--- src/rtl/imem_loader.sv ---
// Program loader: collects a one-byte word-count header and big-endian 32-bit
// instructions from the RX FIFO, writes them to imem and holds the CPU in reset until done.
module imem_loader #(
    parameter int MAX_WORDS = 64
) (
    input  logic        clk,
    input  logic        rst,
    input  logic [7:0]  byte_data,
    input  logic        byte_valid,
    output logic        byte_ready,
    input  logic        start,
    output logic [31:0] data_out,
    output logic [7:0]  dir,
    output logic        we,
    output logic        busy,
    output logic        done,
    output logic        err,
    output logic        cpu_rst
);

    typedef enum logic [2:0] {
        S_HDR,
        S_LOAD,
        S_WRITE,
        S_DONE,
        S_ERR
    } state_t;

    localparam logic [8:0] MAX_N = 9'(MAX_WORDS);

    state_t      state, state_n;
    logic [7:0]  n;
    logic [7:0]  word_idx;
    logic [1:0]  byte_cnt;
    logic [23:0] word;
    logic        xfer;
    logic        hdr_bad;
    logic        last_word;

    assign xfer      = byte_valid & byte_ready;
    assign hdr_bad   = (byte_data == 8'd0) || ({1'b0, byte_data} > MAX_N);
    assign last_word = (word_idx == n - 8'd1);

    always_ff @(posedge clk or posedge rst) begin
        if (rst) begin
            state <= S_HDR;
        end else begin
            // NOTE: every sequential assignment uses <= so all registers update
            // from the same pre-edge values, independent of statement order.
            state <= state_n;
        end
    end

    always_comb begin
        // NOTE: every output gets a default before the case; a missed branch
        // would otherwise infer a latch.
        state_n    = state;
        byte_ready = 1'b0;
        busy       = 1'b0;
        done       = 1'b0;
        err        = 1'b0;
        cpu_rst    = 1'b1;
        case (state)
            S_HDR: begin
                byte_ready = 1'b1;
                busy       = 1'b1;
                if (xfer) state_n = hdr_bad ? S_ERR : S_LOAD;
            end
            S_LOAD: begin
                byte_ready = 1'b1;
                busy       = 1'b1;
                if (xfer && byte_cnt == 2'd3) state_n = S_WRITE;
            end
            S_WRITE: begin
                busy    = 1'b1;
                state_n = last_word ? S_DONE : S_LOAD;
            end
            S_DONE: begin
                done    = 1'b1;
                cpu_rst = 1'b0;
            end
            S_ERR: begin
                err = 1'b1;
            end
            default: state_n = S_HDR;
        endcase
        // Restart wins over any concurrent transfer; that byte is dropped.
        if (start) state_n = S_HDR;
    end

    always_ff @(posedge clk or posedge rst) begin
        if (rst) begin
            n        <= '0;
            word_idx <= '0;
            byte_cnt <= '0;
            word     <= '0;
            data_out <= '0;
            dir      <= '0;
            we       <= 1'b0;
        end else begin
            we <= 1'b0;
            if (start) begin
                n        <= '0;
                word_idx <= '0;
                byte_cnt <= '0;
            end else begin
                case (state)
                    S_HDR: begin
                        if (xfer) begin
                            n        <= byte_data;
                            word_idx <= '0;
                            byte_cnt <= '0;
                        end
                    end
                    S_LOAD: begin
                        if (xfer) begin
                            word     <= {word[15:0], byte_data};
                            byte_cnt <= byte_cnt + 2'd1;
                            // The strobe is launched on the 4th byte so it is high for the WRITE cycle.
                            if (byte_cnt == 2'd3) begin
                                we       <= 1'b1;
                                data_out <= {word, byte_data};
                                dir      <= word_idx << 2;
                            end
                        end
                    end
                    S_WRITE: begin
                        if (!last_word) begin
                            word_idx <= word_idx + 8'd1;
                            byte_cnt <= '0;
                        end
                    end
                    default: ;
                endcase
            end
        end
    end

endmodule

--- config.mk ---
export PLATFORM = asap7
export DESIGN_NAME = imem_loader
export DESIGN_NICKNAME = d
export VERILOG_FILES = /design/src/rtl/imem_loader.sv
export SDC_FILE = /design/constraint.sdc
export NUM_CORES = 1
export LEC_CHECK = 0
export ABC_AREA = 0
export BUFFER_PORTS_ARGS = -buffer_cell BUFx3_ASAP7_75t_R
export CORE_MARGIN = 1
export CORE_UTILIZATION = 63
export CORNER = TC
export CTS_CLUSTER_DIAMETER = 40
export DETAILED_ROUTE_END_ITERATION = 12
export GPL_TIMING_DRIVEN = 1
export PLACE_DENSITY = 0.95
export SYNTH_ARGS = -nofsm -noshare
export SYNTH_HDL_FRONTEND = slang
export SYNTH_SLANG_ARGS = --single-unit
export TNS_END_PERCENT = 20
--- constraint.sdc ---
# times in ps, capacitances in fF
create_clock -name clk -period 650 [get_ports clk]
set_input_delay 97.5 -clock clk [delete_from_list [all_inputs] [get_ports clk]]
set_output_delay 97.5 -clock clk [all_outputs]
set_load 0.5 [all_outputs]
==> impl_metrics.py, run 1 <==
metrics = {
    "synthesis": {
        "synth_top_area_share_pct": 52.2,
        "synth_area_leaders": "DFFASRHQNx1, OA21x2, NAND2x1, INVx1, AND3x1",
        "yosys.area.top_type": "DFFASRHQNx1",
        "netlist_area_sq_um": 61.0,
        "syn-mean-instance-area_sq_um": 0.147,
        "synth.distinct_cells": 35,
        "ys_seq_area_share_pct": 52.2,
        "ys_ff_latch": 84,
        "postSynthCellCount": 414,
        "yosysWarnings": 1,
    },
    "power": {
        "ir_worst_vdd_v": 0.00164,
        "power.density_mw_per_mm2": 5290,
        "power_leakage_nw": 55.7,
    },
    "cts": {
        "clock_sinks": 84,
        "cts_setup_buffers": 0,
        "cts.path.max_buffers": 2,
        "htreeDepth": 3,
        "cts_root_buffer": "BUFx2",
        "cts_tree": "built",
        "cts_resized": 0,
        "holdBufCountCts": 0,
        "clk_latency_ps": 67,
        "path_clk_slew_ps": 42,
        "tritoncts.num_buffers": 9,
    },
    "die": {
        "die_h_um": 11.8,
        "pin_count": 58,
        "start_util_pct": 64.2,
        "die_w_um": 11.8,
        "coreArea_sq_um": 95.0,
        "die_area_sq_um": 140,
        "fp-row-count": 36,
    },
    "cells_and_area": {
        "area_growth_pct": 16.6,
        "mostFrequentLayoutCells": "DFFASRHQNx1, TIEHIx1, INVx1",
        "stdcell_count": 620,
        "stdcell_area_sq_um": 71.1,
        "diodes": 0,
        "layout-drive-gt1-share_pct": 29.6,
        "finalNetCount": 555,
        "n_fill_cell": 477,
    },
    "timing": {
        "period_needed_ps": 467,
        "hold_viol": 0,
        "max_freq_mhz": 2140,
        "finalSetupViolations": 0,
        "grt_setup_unrepaired": "no",
        "slew_violations": 0,
        "tightest_slew_ps": 241,
        "final.setup.tns_ps": 0,
        "skew_ps": 6.94,
        "max_slew_margin_pct": 24.8,
        "hold_slack_ps": 48.3,
        "fin_ws_ps": 183,
        "fin_crit_sh_pct": 71.9,
    },
    "routing": {
        "m3WireLength_um": 551,
        "dr_total_vias": 4061,
        "routed-wl-m4_um": 131,
        "routed_via_density": 6.55,
        "top_layer_used": "M5",
        "wl_m2_um": 338,
        "dr.pass1.iters": 4,
        "wl_per_cell_um": 1.70,
        "drc": 0,
        "drtAntennaViolNets": 0,
        "routed_wirelength_um": 1050,
        "drt_iter0_markers": 137,
    },
    "placed_design": {
        "portBuffers": 55,
        "dp.cells": 604,
        "dp_hpwl_um": 773,
        "place_area_sq_um": 69.7,
        "place.gp.congestion": 0.529,
        "pre_cts_slack_ps": 193,
    },
    "global_routing": {
        "grt_usage_pct": 9.61,
        "gr-total-overflow": 0,
        "grt_pass1_wl_um": 1750,
        "grt_pass1_vias": 3797,
        "grt_max_degree": 70,
    },
    "setup_path": {
        "critPathArrivalTime_ps": 515,
        "critPathMaxFanout": 69,
        "start_kind": "flip-flop",
        "crit_required_ps": 698,
        "worstSetupPathType": "flip-flop to flip-flop",
        "critPathCaptureType": "flip-flop",
    },
    "hold_path": {
        "hp-class": "input port to flip-flop",
    },
    "outcome": {
        "status": "completed",
    },
    "flow_run": {
        "max_cap_violations": 0,
    },
}
registers in the layout (all words and copies together) (netlist names):
register,flops
n,8
byte_cnt,2
word_idx,8
word,24
data_out,32
dir,6
we,1
state,3
cell families after synthesis:
group / after synthesis / synth area share [%]
buffers and inverters: 92 / 8.44
DFF: 84 / 52.2
xor gates and xnor gates: 10 / 2.65
AOI/OAI and AO/OA: 107 / 18.7
and+or+nand+nor: 119 / 17.9
other: 2 / 0.143
cell usage after synthesis:
cell type	instances
OR4x1	6
XNOR2x1	1
AND4x2	1
BUFx3	5
DFFASRHQNx1	84
OA22x2	1
NAND2x1	43
INVx2	1
AOI21x1	18
INVx1	67
BUFx4f	1
NAND2x2	2
NAND3x1	2
AND2x2	6
AND5x1	1
INVx3	1
BUFx6f	4
OA31x2	1
OA21x2	55
XNOR2x2	6
OAI22x1	1
OR2x2	10
AO221x1	1
OR3x1	9
TIELOx1	1
AND4x1	5
AO21x1	18
AO21x2	1
AO32x1	10
AOI211x1	1
AND3x1	26
NOR2x1	8
BUFx2	13
TIEHIx1	1
XOR2x2	3
cell type report:
class                           count  area [sq um]  area share (%)
Clock buffer                       13          1.18            1.66
Multi-Input combinational cell    236          23.9            33.6
Tie cell                           86          3.76            5.29
Clock inverter                      3         0.233           0.328
Tap cell                           72          2.10            2.95
Inverter                           69          3.08            4.33
Timing Repair Buffer               57          4.99            7.02
Sequential cell                    84          31.8            44.8
stage by stage:
step                util [%]  power [mW]
finish                  74.8       0.376
global route            74.8       0.388
CTS                     74.8       0.375
detailed placement      73.3       0.298
global placement        73.3       0.294
floorplan                  -       0.283
worst max-delay path: stages, from the launching register on:
cell and delay (ps):
DFFASRHQNx1 104, INVx1 34, AND3x1 85, AND2x2 47
NAND2x2 20, INVx3 77, OA21x2 49
worst paths after layout:
kind | start | endpoint | slack [ps] | cells after the start
setup / recovery | state[0] | dir[6] | 183 | 6
hold / removal | byte_data[3] | data_out[3] | 48 | 2
setup reg to reg | state[0] | dir[6] | 183 | 6
hold reg to reg | word[17] | word[17] | 58 | 1
max in group asynchronous | rst | data_out[7] | 432 | 3
min in group asynchronous | rst | dir[4] | 83 | 2
where the power goes:
part / internal, mW / switching [mW] / leakage (nW) / total (mW)
clock: 0.0304 / 0.0505 / 1.55 / 0.0809
sequential: 0.145 / 0.0351 / 13.3 / 0.180
combinational: 0.0575 / 0.0575 / 40.8 / 0.115
metal layers:
| layer | up-vias | track usage (%) |
|---|---|---|
| M7 | - | 0 |
| M6 | 0 | 0 |
| M5 | 0 | 2.68 |
| M4 | 34 | 3.43 |
| M3 | 293 | 19.9 |
| M2 | 2216 | 21.3 |
| M1 | 1518 | - |
(Power assumes the default switching activity.)
==> run 2: changes to the inputs <==
--- a/config.mk
+++ b/config.mk
@@ -8,12 +8,12 @@
 export ABC_AREA = 0
 export BUFFER_PORTS_ARGS = -buffer_cell BUFx3_ASAP7_75t_R
 export CORE_MARGIN = 1
-export CORE_UTILIZATION = 63
+export CORE_UTILIZATION = 59
 export CORNER = TC
 export CTS_CLUSTER_DIAMETER = 40
 export DETAILED_ROUTE_END_ITERATION = 12
 export GPL_TIMING_DRIVEN = 1
-export PLACE_DENSITY = 0.95
+export PLACE_DENSITY = 0.91
 export SYNTH_ARGS = -nofsm -noshare
 export SYNTH_HDL_FRONTEND = slang
 export SYNTH_SLANG_ARGS = --single-unit
==> constraint.sdc (replaced) <==
# times in ps, capacitances in fF
create_clock -name clk -period 470 [get_ports clk]
set_input_delay 70.5 -clock clk [delete_from_list [all_inputs] [get_ports clk]]
set_output_delay 70.5 -clock clk [all_outputs]
set_load 0.5 [all_outputs]
==> impl_metrics.py, run 2 (synthesized netlist as in run 1, its figures left out) <==
metrics = {
    "cells_and_area": {
        "layout-drive-gt1-share_pct": 30.1,
        "final_util_pct": 71.1,
        "n_fill_cell": 484,
        "largest_reg_flops": 32,
        "diodes": 0,
        "area_growth_pct": 17.6,
        "mostFrequentLayoutCells": "DFFASRHQNx1, TIEHIx1, INVx1",
        "regMostFlops": "data_out",
        "reg.largest.list": "data_out x32, word x24",
        "stdcell_area_sq_um": 71.7,
        "finalNetCount": 560,
    },
    "die": {
        "die_w_um": 12.2,
        "pin_count": 58,
        "fp-row-count": 37,
        "die_area_sq_um": 148,
        "coreArea_sq_um": 101,
        "die_h_um": 12.2,
        "start_util_pct": 60.4,
    },
    "cts": {
        "clock_sinks": 84,
        "tritoncts.num_buffers": 9,
        "cts_root_buffer": "BUFx2",
        "path_clk_slew_ps": 40,
        "cts.path.max_buffers": 2,
        "clk_latency_ps": 66,
        "htreeDepth": 3,
        "cts_tree": "built",
        "cts_setup_buffers": 0,
        "holdBufCountCts": 0,
        "cts_resized": 0,
    },
    "setup_path": {
        "critPathSlowestCell": "DFFASRHQNx1",
        "cp_cell_sequence": "AND5x1 > XNOR2x2 > AOI21x1 > AOI211x1 > NOR2x1 > AO32x1",
        "critPathCaptureType": "flip-flop",
        "critPathArrivalTime_ps": 436,
        "start_kind": "flip-flop",
        "critPathMaxFanout": 12,
        "r2r_cells": 6,
        "worstSetupPathType": "flip-flop to flip-flop",
        "slowest_delay_ps": 95,
        "crit_required_ps": 517,
    },
    "power": {
        "power.density_mw_per_mm2": 7320,
        "ir_worst_vdd_v": 0.00263,
        "p_switching_mw": 0.196,
        "combPwrFrac_pct": 30.4,
        "finalPower_mw": 0.524,
        "internal_power_mw": 0.328,
        "seqPwrFrac_pct": 47.5,
        "power_leakage_nw": 56.9,
        "p_clk_share_pct": 22.1,
        "p_sw_share_pct": 37.5,
    },
    "routing": {
        "m3WireLength_um": 558,
        "wl_m2_um": 354,
        "drc": 0,
        "drtAntennaViolNets": 0,
        "wl_per_cell_um": 1.70,
        "dr.pass1.iters": 4,
        "dr_total_vias": 4084,
        "routed_wirelength_um": 1060,
        "routed_via_density": 6.52,
        "routed-wl-m4_um": 120,
        "drt_iter0_markers": 149,
    },
    "outcome": {
        "status": "completed",
    },
    "placed_design": {
        "dp_hpwl_um": 794,
        "pre_cts_slack_ps": 95.1,
        "place.gp.congestion": 0.541,
        "portBuffers": 55,
        "place_area_sq_um": 70.2,
    },
    "flow_run": {
        "max_cap_violations": 0,
    },
    "timing": {
        "period_needed_ps": 389,
        "fin_ws_ps": 80.8,
        "skew_ps": 6.30,
        "finalSetupViolations": 0,
        "fin_crit_sh_pct": 82.8,
        "grt_setup_unrepaired": "no",
        "hold_viol": 0,
        "tightest_slew_ps": 197,
        "max_freq_mhz": 2570,
        "final.setup.tns_ps": 0,
        "slew_violations": 0,
        "max_slew_margin_pct": 38.4,
    },
    "global_routing": {
        "gr-total-overflow": 0,
        "grt_max_degree": 46,
        "grt_pass1_vias": 3847,
        "grt_usage_pct": 9.12,
        "grt_pass1_wl_um": 1790,
    },
    "hold_path": {
        "min_path_cells": 2,
        "hp-class": "input port to flip-flop",
    },
}
[run 2: worst max-delay path: cells and delay by family (launching register included)]
family           cells  cell delay [ps]
AND/OR/NAND/NOR      2              112
XOR/XNOR             1               40
AO/OA/AOI/OAI        3              118
flip-flops           1               95
[run 2: stage by stage]
stage	instances	hold WS, ps
after floorplan	498	58.4
after global placement	611	60.0
after detailed placement	611	60.6
after CTS	626	20.7
after global routing	626	14.8
final	626	22.3
[run 2: final cells by class]
type,instances,area (sq um),area share (%)
clock buffers,12,1.24,1.73
clock inverters,3,0.219,0.305
inverters,69,3.08,4.29
multi-input cells,236,23.9,33.3
flip-flops and latches,84,31.8,44.4
well taps,74,2.16,3.01
tie cells,86,3.76,5.25
repair buffers,62,5.48,7.65
[run 2: layer usage]
metal / up-vias / GRT usage, % / share of wire, %
M1: 1527 / - / -
M2: 2219 / 20.8 / 33
M3: 306 / 18.5 / 52
M4: 32 / 2.47 / 11
M5: 0 / 3.14 / 2.8
M6: 0 / 0 / 0
M7: - / 0 / 0
[run 2: path summary, 6_finish.rpt]
kind | from | endpoint | slack, ps
max | n[0] | word_idx[1] | 81
min | byte_data[4] | data_out[4] | 22
max reg2reg | n[0] | word_idx[1] | 81
min reg2reg | word[16] | word[16] | 57
max in group asynchronous | rst | n[5] | 307
min in group asynchronous | rst | data_out[21] | 39
[run 2: power by group through the flow]
stage	combinational (mW)	clock, mW	sequential, mW
3_3_place_gp	0.154	0	0.254
2_1_floorplan	0.151	0	0.240
3_5_place_dp	0.158	0	0.255
6_report	0.160	0.116	0.249
4_1_cts	0.158	0.117	0.249
5_1_grt	0.167	0.124	0.252
==> run 3: changes to the inputs <==
--- a/config.mk
+++ b/config.mk
@@ -8,12 +8,12 @@
 export ABC_AREA = 0
 export BUFFER_PORTS_ARGS = -buffer_cell BUFx3_ASAP7_75t_R
 export CORE_MARGIN = 1
-export CORE_UTILIZATION = 59
+export CORE_UTILIZATION = 53
 export CORNER = TC
 export CTS_CLUSTER_DIAMETER = 40
 export DETAILED_ROUTE_END_ITERATION = 12
 export GPL_TIMING_DRIVEN = 1
-export PLACE_DENSITY = 0.91
+export PLACE_DENSITY = 0.87
 export SYNTH_ARGS = -nofsm -noshare
 export SYNTH_HDL_FRONTEND = slang
 export SYNTH_SLANG_ARGS = --single-unit
==> constraint.sdc (replaced) <==
# times in ps, capacitances in fF
create_clock -name clk -period 340 [get_ports clk]
set_input_delay 51 -clock clk [delete_from_list [all_inputs] [get_ports clk]]
set_output_delay 51 -clock clk [all_outputs]
set_load 0.5 [all_outputs]
==> impl_metrics.py, run 3 (synthesized netlist as in run 1, its figures left out) <==
metrics = {
    "cts": {
        "tritoncts.num_buffers": 9,
        "holdBufCountCts": 0,
        "clock_sinks": 84,
        "cts_setup_buffers": 0,
        "cts.path.max_buffers": 2,
        "htreeDepth": 3,
        "path_clk_slew_ps": 26,
        "cts_resized": 0,
        "clk_latency_ps": 65,
        "cts_tree": "built",
        "cts_root_buffer": "BUFx4",
    },
    "power": {
        "power.density_mw_per_mm2": 10400,
        "ir_worst_vdd_v": 0.00401,
        "power_leakage_nw": 59.5,
    },
    "cells_and_area": {
        "diodes": 0,
        "area_growth_pct": 19.8,
        "finalNetCount": 568,
        "layout-drive-gt1-share_pct": 31.2,
        "n_fill_cell": 570,
        "mostFrequentLayoutCells": "DFFASRHQNx1, TIEHIx1, INVx1, BUFx3, OA21x2",
        "regMostFlops": "data_out",
        "largest_reg_flops": 32,
        "reg.largest.list": "data_out x32, word x24",
    },
    "routing": {
        "m3WireLength_um": 556,
        "drc": 0,
        "drt_iter0_markers": 107,
        "top_layer_used": "M5",
        "dr_total_vias": 4089,
        "routed_wirelength_um": 1070,
        "routed-wl-m4_um": 120,
        "drtAntennaViolNets": 0,
        "wl_m2_um": 370,
        "dr.pass1.iters": 3,
        "wl_per_cell_um": 1.67,
        "routed_via_density": 6.40,
    },
    "global_routing": {
        "gr-total-overflow": 0,
        "grt_pass1_wl_um": 1800,
        "grt_max_degree": 54,
        "grt_pass1_vias": 3897,
        "grt_usage_pct": 8.42,
    },
    "die": {
        "start_util_pct": 54.2,
        "die_h_um": 12.7,
        "coreArea_sq_um": 113,
        "pin_count": 58,
        "die_w_um": 12.7,
        "fp-row-count": 39,
        "die_area_sq_um": 162,
    },
    "setup_path": {
        "critPathMaxFanout": 11,
        "start_kind": "flip-flop",
        "critPathArrivalTime_ps": 373,
        "crit_required_ps": 387,
        "critPathCaptureType": "flip-flop",
        "reg2reg_slack_ps": 14,
        "r2r_cells": 7,
        "worstSetupPathType": "flip-flop to flip-flop",
    },
    "timing": {
        "max_slew_margin_pct": 54.0,
        "period_needed_ps": 326,
        "hold_viol": 0,
        "grt_setup_unrepaired": "no",
        "fin_crit_sh_pct": 95.8,
        "tightest_slew_ps": 147,
        "final.setup.tns_ps": 0,
        "slew_violations": 0,
        "finalSetupViolations": 0,
        "hold_slack_ps": 8.40,
        "skew_ps": 4.93,
        "max_freq_mhz": 3070,
    },
    "outcome": {
        "status": "completed",
    },
    "placed_design": {
        "portBuffers": 55,
        "place.gp.congestion": 0.550,
        "dp_hpwl_um": 796,
    },
    "flow_run": {
        "max_cap_violations": 0,
    },
    "hold_path": {
        "hp-class": "input port to flip-flop",
        "min_path_cells": 2,
    },
}
==> run 3: cell count changes in the layout (fill, tap and decap cells not counted) <==
cell	delta
INVx6	+1
BUFx8	+1
BUFx4	+9
BUFx2	-7
BUFx3	+5
INVx3	-2
BUFx6f	+2
==> run 3: final timing paths <==
path,start,to
worst max-delay path,n[0],word_idx[2]
worst min-delay path,byte_data[1],data_out[1]
worst max register to register,n[0],word_idx[2]
worst min register to register,word[19],word[19]
max in group asynchronous,rst,data_out[2]
min in group asynchronous,rst,data_out[29]
==> run 3: final cells by class <==
cell class,count,area [sq um],share of cell area [%]
Tie cell,86,3.76,5.15
Clock buffer,14,1.62,2.21
Tap cell,78,2.27,3.11
Inverter,69,3.08,4.21
Multi-Input combinational cell,236,23.9,32.7
Clock inverter,2,0.190,0.259
Sequential cell,84,31.8,43.6
Timing Repair Buffer,70,6.42,8.78
==> run 3: routing by layer <==
metal,vias up,GRT usage (%)
M1,1544,-
M2,2263,18.3
M3,243,17.6
M4,39,3.27
M5,0,2.12
M6,0,0
M7,-,0
==> run 3: stage by stage <==
step	cells	setup slack [ps]	cell area, sq um	util (%)	total power [mW]
after CTS	639	16.5	73.1	64.9	0.762
after global placement	623	28.8	71.3	63.3	0.573
final	639	14.1	73.1	64.9	0.761
after floorplan	498	39.3	64.6	-	0.540
after detailed placement	623	22.4	71.3	63.3	0.579
after global routing	639	7.24	73.1	64.9	0.787
==> run 3: critical path, stage by stage (launching register included) <==
cell         delay [ps]
DFFASRHQNx1          89
AND3x1               38
XNOR2x2              36
OR4x1                40
AOI211x1             22
BUFx3                33
OA31x2               33
AO21x2               16
==> run 3: power by group <==
| part | total [mW] | internal (mW) | switching [mW] | leakage (nW) |
|---|---|---|---|---|
| Combinational | 0.240 | 0.118 | 0.122 | 44.0 |
| Sequential | 0.334 | 0.279 | 0.0551 | 13.3 |
| Clock | 0.187 | 0.0885 | 0.0988 | 2.23 |
